<file path="src/rtl/data_receiver.sv">
// Receive end of the inter-board serial link: synchronises the serial pin,
// detects framed words (start 1, payload MSB first, stop 0) and presents them to the network layer.
module data_receiver #(
    parameter int unsigned DATA_BITS   = 216,
    parameter int unsigned SYNC_STAGES = 2
) (
    input  logic                           clk,
    input  logic                           rst,
    input  logic                           recv_en,
    input  logic                           serial_in,
    output logic [DATA_BITS-1:0]           data_out,
    output logic                           recv_done,
    output logic                           frame_err,
    output logic                           recv_busy,
    output logic [$clog2(DATA_BITS+1)-1:0] recv_count
);

    localparam int unsigned CW = $clog2(DATA_BITS + 1);

    typedef enum logic [1:0] {
        IDLE = 2'd0,
        RECV = 2'd1,
        STOP = 2'd2
    } state_t;

    state_t                 state_q;
    logic [SYNC_STAGES-1:0] sync_q;
    logic [SYNC_STAGES:0]   vld_q;
    logic                   s_d_q;
    logic [DATA_BITS-1:0]   shift_q;
    logic [DATA_BITS-1:0]   data_q;
    logic [CW-1:0]          count_q;
    logic                   done_q;
    logic                   err_q;
    logic                   busy_q;
    logic                   s;
    logic                   start_c;

    assign s = sync_q[SYNC_STAGES-1];

    // vld_q marks when s_d holds a real line sample, so a line already high
    // when reset releases is not mistaken for a rising edge.
    assign start_c = recv_en && s && !s_d_q && vld_q[SYNC_STAGES];

    always_ff @(posedge clk) begin
        if (rst) begin
            state_q <= IDLE;
            sync_q  <= '0;
            vld_q   <= '0;
            s_d_q   <= 1'b0;
            shift_q <= '0;
            data_q  <= '0;
            count_q <= '0;
            done_q  <= 1'b0;
            err_q   <= 1'b0;
            busy_q  <= 1'b0;
        end else begin
            sync_q <= {sync_q[SYNC_STAGES-2:0], serial_in};
            vld_q  <= {vld_q[SYNC_STAGES-1:0], 1'b1};
            s_d_q  <= s;
            done_q <= 1'b0;
            err_q  <= 1'b0;
            case (state_q)
                IDLE: begin
                    if (start_c) begin
                        state_q <= RECV;
                        count_q <= '0;
                        busy_q  <= 1'b1;
                    end
                end
                RECV: begin
                    shift_q <= {shift_q[DATA_BITS-2:0], s};
                    count_q <= count_q + CW'(1);
                    if (count_q == CW'(DATA_BITS - 1)) begin
                        state_q <= STOP;
                    end
                end
                STOP: begin
                    // Stop bit must be low; otherwise the frame is dropped.
                    if (!s) begin
                        data_q <= shift_q;
                        done_q <= 1'b1;
                    end else begin
                        err_q <= 1'b1;
                    end
                    state_q <= IDLE;
                    busy_q  <= 1'b0;
                end
                default: begin
                    state_q <= IDLE;
                    busy_q  <= 1'b0;
                end
            endcase
        end
    end

    assign data_out   = data_q;
    assign recv_done  = done_q;
    assign frame_err  = err_q;
    assign recv_busy  = busy_q;
    assign recv_count = count_q;

endmodule
</file>
<file path="config.mk">
export PLATFORM = ihp-sg13g2
export DESIGN_NAME = data_receiver
export DESIGN_NICKNAME = d
export VERILOG_FILES = /design/src/rtl/data_receiver.sv
export SDC_FILE = /design/constraint.sdc
export NUM_CORES = 1
export LEC_CHECK = 0
export BUFFER_PORTS_ARGS = -buffer_cell sg13g2_buf_2
export CORE_MARGIN = 25
export CORE_UTILIZATION = 50
export DETAILED_ROUTE_END_ITERATION = 8
export PLACE_DENSITY_LB_ADDON = 0.25
export SLEW_MARGIN = 30
export SYNTH_ARGS = -nofsm -noshare
export SYNTH_HDL_FRONTEND = slang
export SYNTH_SLANG_ARGS = --single-unit
</file>
<file path="constraint.sdc">
create_clock -name clk -period 0.99 [get_ports clk]
set_clock_uncertainty 0.05 [all_clocks]
set_input_delay 0.1485 -clock clk [delete_from_list [all_inputs] [get_ports clk]]
set_output_delay 0.1485 -clock clk [all_outputs]
set_load 0.01 [all_outputs]
</file>
==> results of run 1 <==
registers in the layout, indices dropped and copies added (netlist names):
name and cells:
vld_q 3, recv_count 8, state_q 2, sync_q 2
shift_q 216, recv_busy 1, frame_err 1, s_d_q 1
recv_done 1, data_out 216
report_power, final:
group,total [mW],switching [mW],internal [mW]
Sequential,24.7,0.00291,24.7
Clock,17.6,5.63,11.9
Combinational,0.658,0.477,0.181
kinds of logic (layout without fill, tap and decap cells):
| family | Yosys count | in the layout | synth area share (%) |
|---|---|---|---|
| compound gates | 452 | 452 | 12.82 |
| buf+inv | 158 | 648 | 6.874 |
| flops | 451 | 451 | 60.88 |
| other cells | 1 | 451 | 0.02000 |
| simple gates | 904 | 904 | 19.40 |
repair_timing:
item                                   CTS  global route
setup buffers                           18            11
gates resized for setup                307           122
pin swaps                               49            49
hold buffers                             3             1
endpoints found under the hold margin    2             1
setup endpoints to repair              429           456
through the flow:
stage | setup TNS [ns] | hold slack [ns]
3_5_place_dp | -30.25 | 0.2026
4_1_cts | -18.72 | 0.004804
6_report | -15.60 | 0.03618
2_1_floorplan | -2.832 | 0.1886
3_3_place_gp | -11.24 | 0.2003
5_1_grt | -43.03 | 0.005001
layout by cell type (no fill, tap or decap), types with 2 or more instances in the layout:
cell,Yosys,routed
buf_2,34,281
tiehi,1,451
buf_8,45,89
or3_1,5,5
nor2b_1,8,7
buf_16,13,138
a21oi_2,101,182
nor3_1,3,3
inv_1,5,4
buf_4,9,34
dfrbpq_2,0,5
nand2_1,766,603
nand4_1,5,5
nor2_2,2,3
nor2b_2,1,2
nand2_2,100,263
and4_1,2,2
nor4_1,2,2
nor2_1,5,4
buf_1,52,97
o21ai_1,10,10
a21oi_1,340,259
dlygate4sd3_1,0,4
dfrbpq_1,451,446
final cells by class:
type                       count  area, µm²  share of cell area (%)
sequential                   451      22100                   43.93
multi-input combinational   1356      12740                   25.31
timing repair buffer         561       8473                   16.84
clock buffer                  82       3698                   7.349
tie                          451       3273                   6.505
inverter                       5      32.66                 0.06491
path summary, 6_finish.rpt:
check                                 from             to  slack, ns  cells past startpoint
worst max register to register  state_q[0]  data_out[130]      -0.09                      8
worst min register to register    vld_q[0]       vld_q[1]       0.21                      1
worst max-delay path            state_q[0]  data_out[130]      -0.09                      8
worst min-delay path                   rst      sync_q[1]       0.04                      3
critical path, cell delays in order, from the launching register on:
cell      delay, ns
dfrbpq_1       0.17
nand2b_2       0.12
or2_1          0.14
buf_2          0.09
buf_8          0.08
buf_16         0.08
buf_8          0.08
nand2_2        0.05
a21oi_2        0.07
per-layer routing:
layer	vias up	global-route usage [%]	share of wire, %
Metal2	6894	23.69	58
Metal1	8198	-	-
Metal3	236	13.14	40
Metal5	-	0	0
Metal4	0	0.1036	2.0
==> impl_metrics.env, run 1 <==
export IMPL_status="finished with violations"
export IMPL_violations="fanout limit, setup timing"
export IMPL_ir_worst_vdd_v=0.02505
export IMPL_fill_cells=3064
export IMPL_cts_root_buf="buf_8"
export IMPL_synth_main_ff_cell="dfrbpq_1"
export IMPL_initial_core_util_pct=51.03
export IMPL_wl_metal2_um=41280
export IMPL_grt_util_all_layers_pct=8.965
export IMPL_synth_seq_cells=451
export IMPL_clock_sinks=451
export IMPL_synth_top_cell_by_area="dfrbpq_1"
export IMPL_crit_arrival_ns=1.31
export IMPL_ys_warn_count=1
export IMPL_period_minus_slack_ns=1.084
export IMPL_hold_class="in -> reg"
export IMPL_wirelength_um=71490
export IMPL_clk_latency_ns=0.40
export IMPL_placed_area_um2=43210
export IMPL_cts_clk_slew_worst_paths_ns=0.02
export IMPL_syn_to_final_growth_pct=38.65
export IMPL_gp_congestion=0.5299
export IMPL_num_tap_cells=0
export IMPL_worstMarginPinSlew_ns=0.2413
export IMPL_placed_cells_incl_taps=2792
export IMPL_yosys_top_cells_area="dfrbpq_1, nand2_1, a21oi_1"
export IMPL_fin_crit_sh_pct=109.5
export IMPL_leakagePower_nw=1731
export IMPL_num_vias=15330
export IMPL_crit_fanout=7
export IMPL_powerDensity_nw_per_um2=853.5
export IMPL_core_area_um2=71120
export IMPL_cp_start_kind="register"
export IMPL_fin_cells=2906
export IMPL_drv_fanout=1
export IMPL_p_total_mw=42.95
export IMPL_critical_path_required_ns=1.22
export IMPL_avgRoutedWirePerCell_um=24.60
export IMPL_grt_overflow=0
export IMPL_dr_pass1_iters=5
export IMPL_fin_ws_ns=-0.09440
export IMPL_setup_violations_final=385
export IMPL_drv_slew=0
export IMPL_fmax_ghz=0.9222
export IMPL_max_slew_margin_pct=90.38
export IMPL_cts_buffer_depth=3
export IMPL_ys_seq_area_share_pct=60.88
export IMPL_cts_tree="built"
export IMPL_grt_pass1_wl_um=110300
export IMPL_drc=0
export IMPL_dp_slack_ns=-0.3178
export IMPL_cts_buffers_inserted=74
export IMPL_fin_util_pct=70.74
export IMPL_die_area_um2=102000
export IMPL_crit_type="reg -> reg"
export IMPL_num_rows=70
export IMPL_drt_iter0_drc=721
export IMPL_numPortBuffers=230
export IMPL_antenna_found_initial=0
export IMPL_fin_area_um2=50320
export IMPL_ys_types=28
export IMPL_die_width_um=319.4
export IMPL_h_tree_depth=4
export IMPL_ant_nets=0
export IMPL_end_kind="register"
export IMPL_n_antenna_cell=0
export IMPL_maxCapViolCount=0
export IMPL_avgSynthCellArea_um2=18.46
export IMPL_synthCells=1966
export IMPL_metal3_length_um=28780
export IMPL_grt_pass1_vias=15860
export IMPL_final_hold_viol_count=0
export IMPL_avgViaCountPerCell=5.275
export IMPL_io_pins=231
export IMPL_syn_area_um2=36290
export IMPL_synthTopCellsByCount="nand2_1, dfrbpq_1, a21oi_1"
export IMPL_metal4_length_um=1423
export IMPL_synth_most_common_cell="nand2_1"
export IMPL_rsz0062_at_grt="true"
export IMPL_synth_top_area_share_pct=60.88
export IMPL_hpwl_um=52880
export IMPL_nNetsFinal=2904
export IMPL_fp_dieH_um=319.4
export IMPL_grt_max_degree=17
export IMPL_drive_gt1_share_pct=34.41
Note: power is estimated with default switching activity, not from simulation.
==> run 2, diff against run 1 <==
- CELL_PAD_IN_SITES_DETAIL_PLACEMENT: unset -> 0
- CELL_PAD_IN_SITES_GLOBAL_PLACEMENT: unset -> 1
- CORE_UTILIZATION: 50 -> 43
- TNS_END_PERCENT: unset -> 10
==> run 2 against run 1 <==
Net effect:
- the run still ends with fanout limit, setup timing unresolved
- final cell count barely moved
- critical endpoint is now data_out[69]
- register-to-register slack is essentially flat
- setup slack worse by 0.011 ns
- maximum frequency decreased by 1.0%
- sequential share of layout area about the same
- die area up 14%
- via count shrank 3.6%
- sequential power is essentially flat
- highest routed layer unchanged
- final area decreased by 0.10%
- worst hold slack better by 0.082 ns
==> impl_metrics.env, run 2 (same netlist as run 1, synthesis figures left out) <==
export IMPL_critical_path_required_ns=1.13
export IMPL_switching_share_pct=14.22
export IMPL_reg2reg_from="state_q[0]"
export IMPL_powerDensity_nw_per_um2=856.3
export IMPL_grt_max_degree=17
export IMPL_use_metal4_pct=0
export IMPL_metal2_usage_pct=19.81
export IMPL_drive_gt1_share_pct=36.01
export IMPL_worstMarginPinSlew_ns=0.2239
export IMPL_wirelength_um=70210
export IMPL_ant_nets=0
export IMPL_reg2reg_slack_ns=-0.11
export IMPL_fin_util_pct=60.35
export IMPL_hp_start="rst"
export IMPL_drv_fanout=1
export IMPL_clk_latency_ns=0.32
export IMPL_num_rows=76
export IMPL_p_seq_share_pct=57.4
export IMPL_p_int_mw=36.92
export IMPL_fmax_ghz=0.9129
export IMPL_cts_buffers_inserted=74
export IMPL_syn_to_final_growth_pct=38.50
export IMPL_antenna_found_initial=0
export IMPL_initial_core_util_pct=43.57
export IMPL_status="finished with violations"
export IMPL_worstHoldEndpoint="data_out[176]"
export IMPL_final_hold_viol_count=0
export IMPL_max_slew_margin_pct=91.07
export IMPL_avgViaCountPerCell=5.088
export IMPL_maxCapViolCount=0
export IMPL_cts_buffer_depth=3
export IMPL_r2r_end="data_out[69]"
export IMPL_numPortBuffers=230
export IMPL_leakagePower_nw=2445
export IMPL_end_kind="register"
export IMPL_placed_area_um2=43530
export IMPL_h_tree_depth=4
export IMPL_drt_iter0_drc=579
export IMPL_grt_pass1_wl_um=109100
export IMPL_cts_clk_slew_worst_paths_ns=0.02
export IMPL_num_vias=14780
export IMPL_reg2regPathDepth=8
export IMPL_critPathMaxStageDelay_ns=0.17
export IMPL_crit_arrival_ns=1.23
export IMPL_num_tap_cells=0
export IMPL_die_width_um=340.5
export IMPL_grt_util_all_layers_pct=7.790
export IMPL_rsz0062_at_grt="true"
export IMPL_min_path_cells=3
export IMPL_cp_start_kind="register"
export IMPL_hold_class="in -> reg"
export IMPL_final_cell_mix="nand2_1, tiehi, dfrbpq_1, nand2_2, buf_2"
export IMPL_cp_slowest_cell="dfrbpq_1"
export IMPL_grt_pass1_vias=15870
export IMPL_cpLargestDelayFamily="buffers and inverters"
export IMPL_layout_commonest_cell="nand2_1"
export IMPL_crit_fanout=8
export IMPL_ir_worst_vdd_v=0.02254
export IMPL_fin_crit_sh_pct=110.6
export IMPL_cts_tree="built"
export IMPL_clockPowerShare_pct=41.0
export IMPL_crit_type="reg -> reg"
export IMPL_pwr_share_comb_pct=1.6
export IMPL_avgRoutedWirePerCell_um=24.17
export IMPL_setup_violations_final=302
export IMPL_nNetsFinal=2903
export IMPL_cts_root_buf="buf_16"
export IMPL_fin_ws_ns=-0.1054
export IMPL_worstPathCellList="nand2b_2 > nor2_2 > buf_8 > buf_8 > buf_16 > buf_16 > nand2_2 > a21oi_2"
export IMPL_hpwl_um=53610
export IMPL_busiest_layer="Metal2"
export IMPL_dr_pass1_iters=4
export IMPL_fin_area_um2=50260
export IMPL_drc=0
export IMPL_violations="fanout limit, setup timing"
export IMPL_grtUsagemetal3_pct=12.11
export IMPL_grt_overflow=0
export IMPL_n_antenna_cell=0
export IMPL_critPathBufInv=4
export IMPL_p_switching_mw=6.120
export IMPL_clock_sinks=451
export IMPL_core_area_um2=83290
export IMPL_drv_slew=0
export IMPL_gp_congestion=0.5294
export IMPL_fp_dieH_um=340.5
export IMPL_period_minus_slack_ns=1.095
export IMPL_io_pins=231
export IMPL_p_total_mw=43.04
export IMPL_die_area_um2=116000
## run 2: timing repair
action                                  4_1_cts  5_1_grt
hold endpoints to repair                      1        0
hold buffers                                  1        0
resized for setup                           213      242
pin swaps                                    21       40
endpoints found under the setup margin      407      438
setup buffers                                 7        8
## run 2: tightest hold or removal path: cells and delay by family
kind                   cells  cell delay [ns]
AO/OA/AOI/OAI              1             0.03
buffers and inverters      2             0.27
## run 2: layer usage
metal	vias to the layer above	routed length, µm
Metal4	0	593
Metal3	80	29700
Metal2	6512	39920
Metal1	8190	-
Metal5	-	0
## run 2: worst max path at each step
stage	to	slack, ns	startpoint	cells past startpoint
after floorplan	data_out[100]	-0.03	state_q[0]	8
after global placement	shift_q[123]	-0.09	state_q[0]	8
after detailed placement	shift_q[149]	-0.38	rst	7
after CTS	data_out[9]	-0.1	state_q[0]	8
after global routing	data_out[69]	-0.18	state_q[0]	8
final	data_out[69]	-0.11	state_q[0]	8
## run 2: power by group through the flow
stage / Clock (mW) / Sequential (mW) / Combinational [mW]
3_5_place_dp: 0 / 24.9 / 0.610
3_3_place_gp: 0 / 24.9 / 0.603
6_report: 17.7 / 24.7 / 0.682
5_1_grt: 18.6 / 24.7 / 0.766
4_1_cts: 17.9 / 24.7 / 0.631
2_1_floorplan: 0 / 24.9 / 0.365
## run 2: stage by stage
stage	hold WS [ns]	cells	setup TNS (ns)	setup WS [ns]
after floorplan	0.1886	2416	-3.116	-0.03138
after global placement	0.1995	2801	-16.77	-0.09218
after detailed placement	0.2080	2809	-40.81	-0.3751
after CTS	0.08443	2899	-16.26	-0.09970
after global routing	0.09409	2905	-42.75	-0.1844
final	0.1186	2905	-9.735	-0.1054
## run 2: final cells by class
type	count	area, µm²
flip-flops and latches	451	22100
repair buffers	560	8219
fillers	4233	33020
inverters	5	29.03
clock buffers	82	3720
tie cells	451	3273
multi-input cells	1356	12930
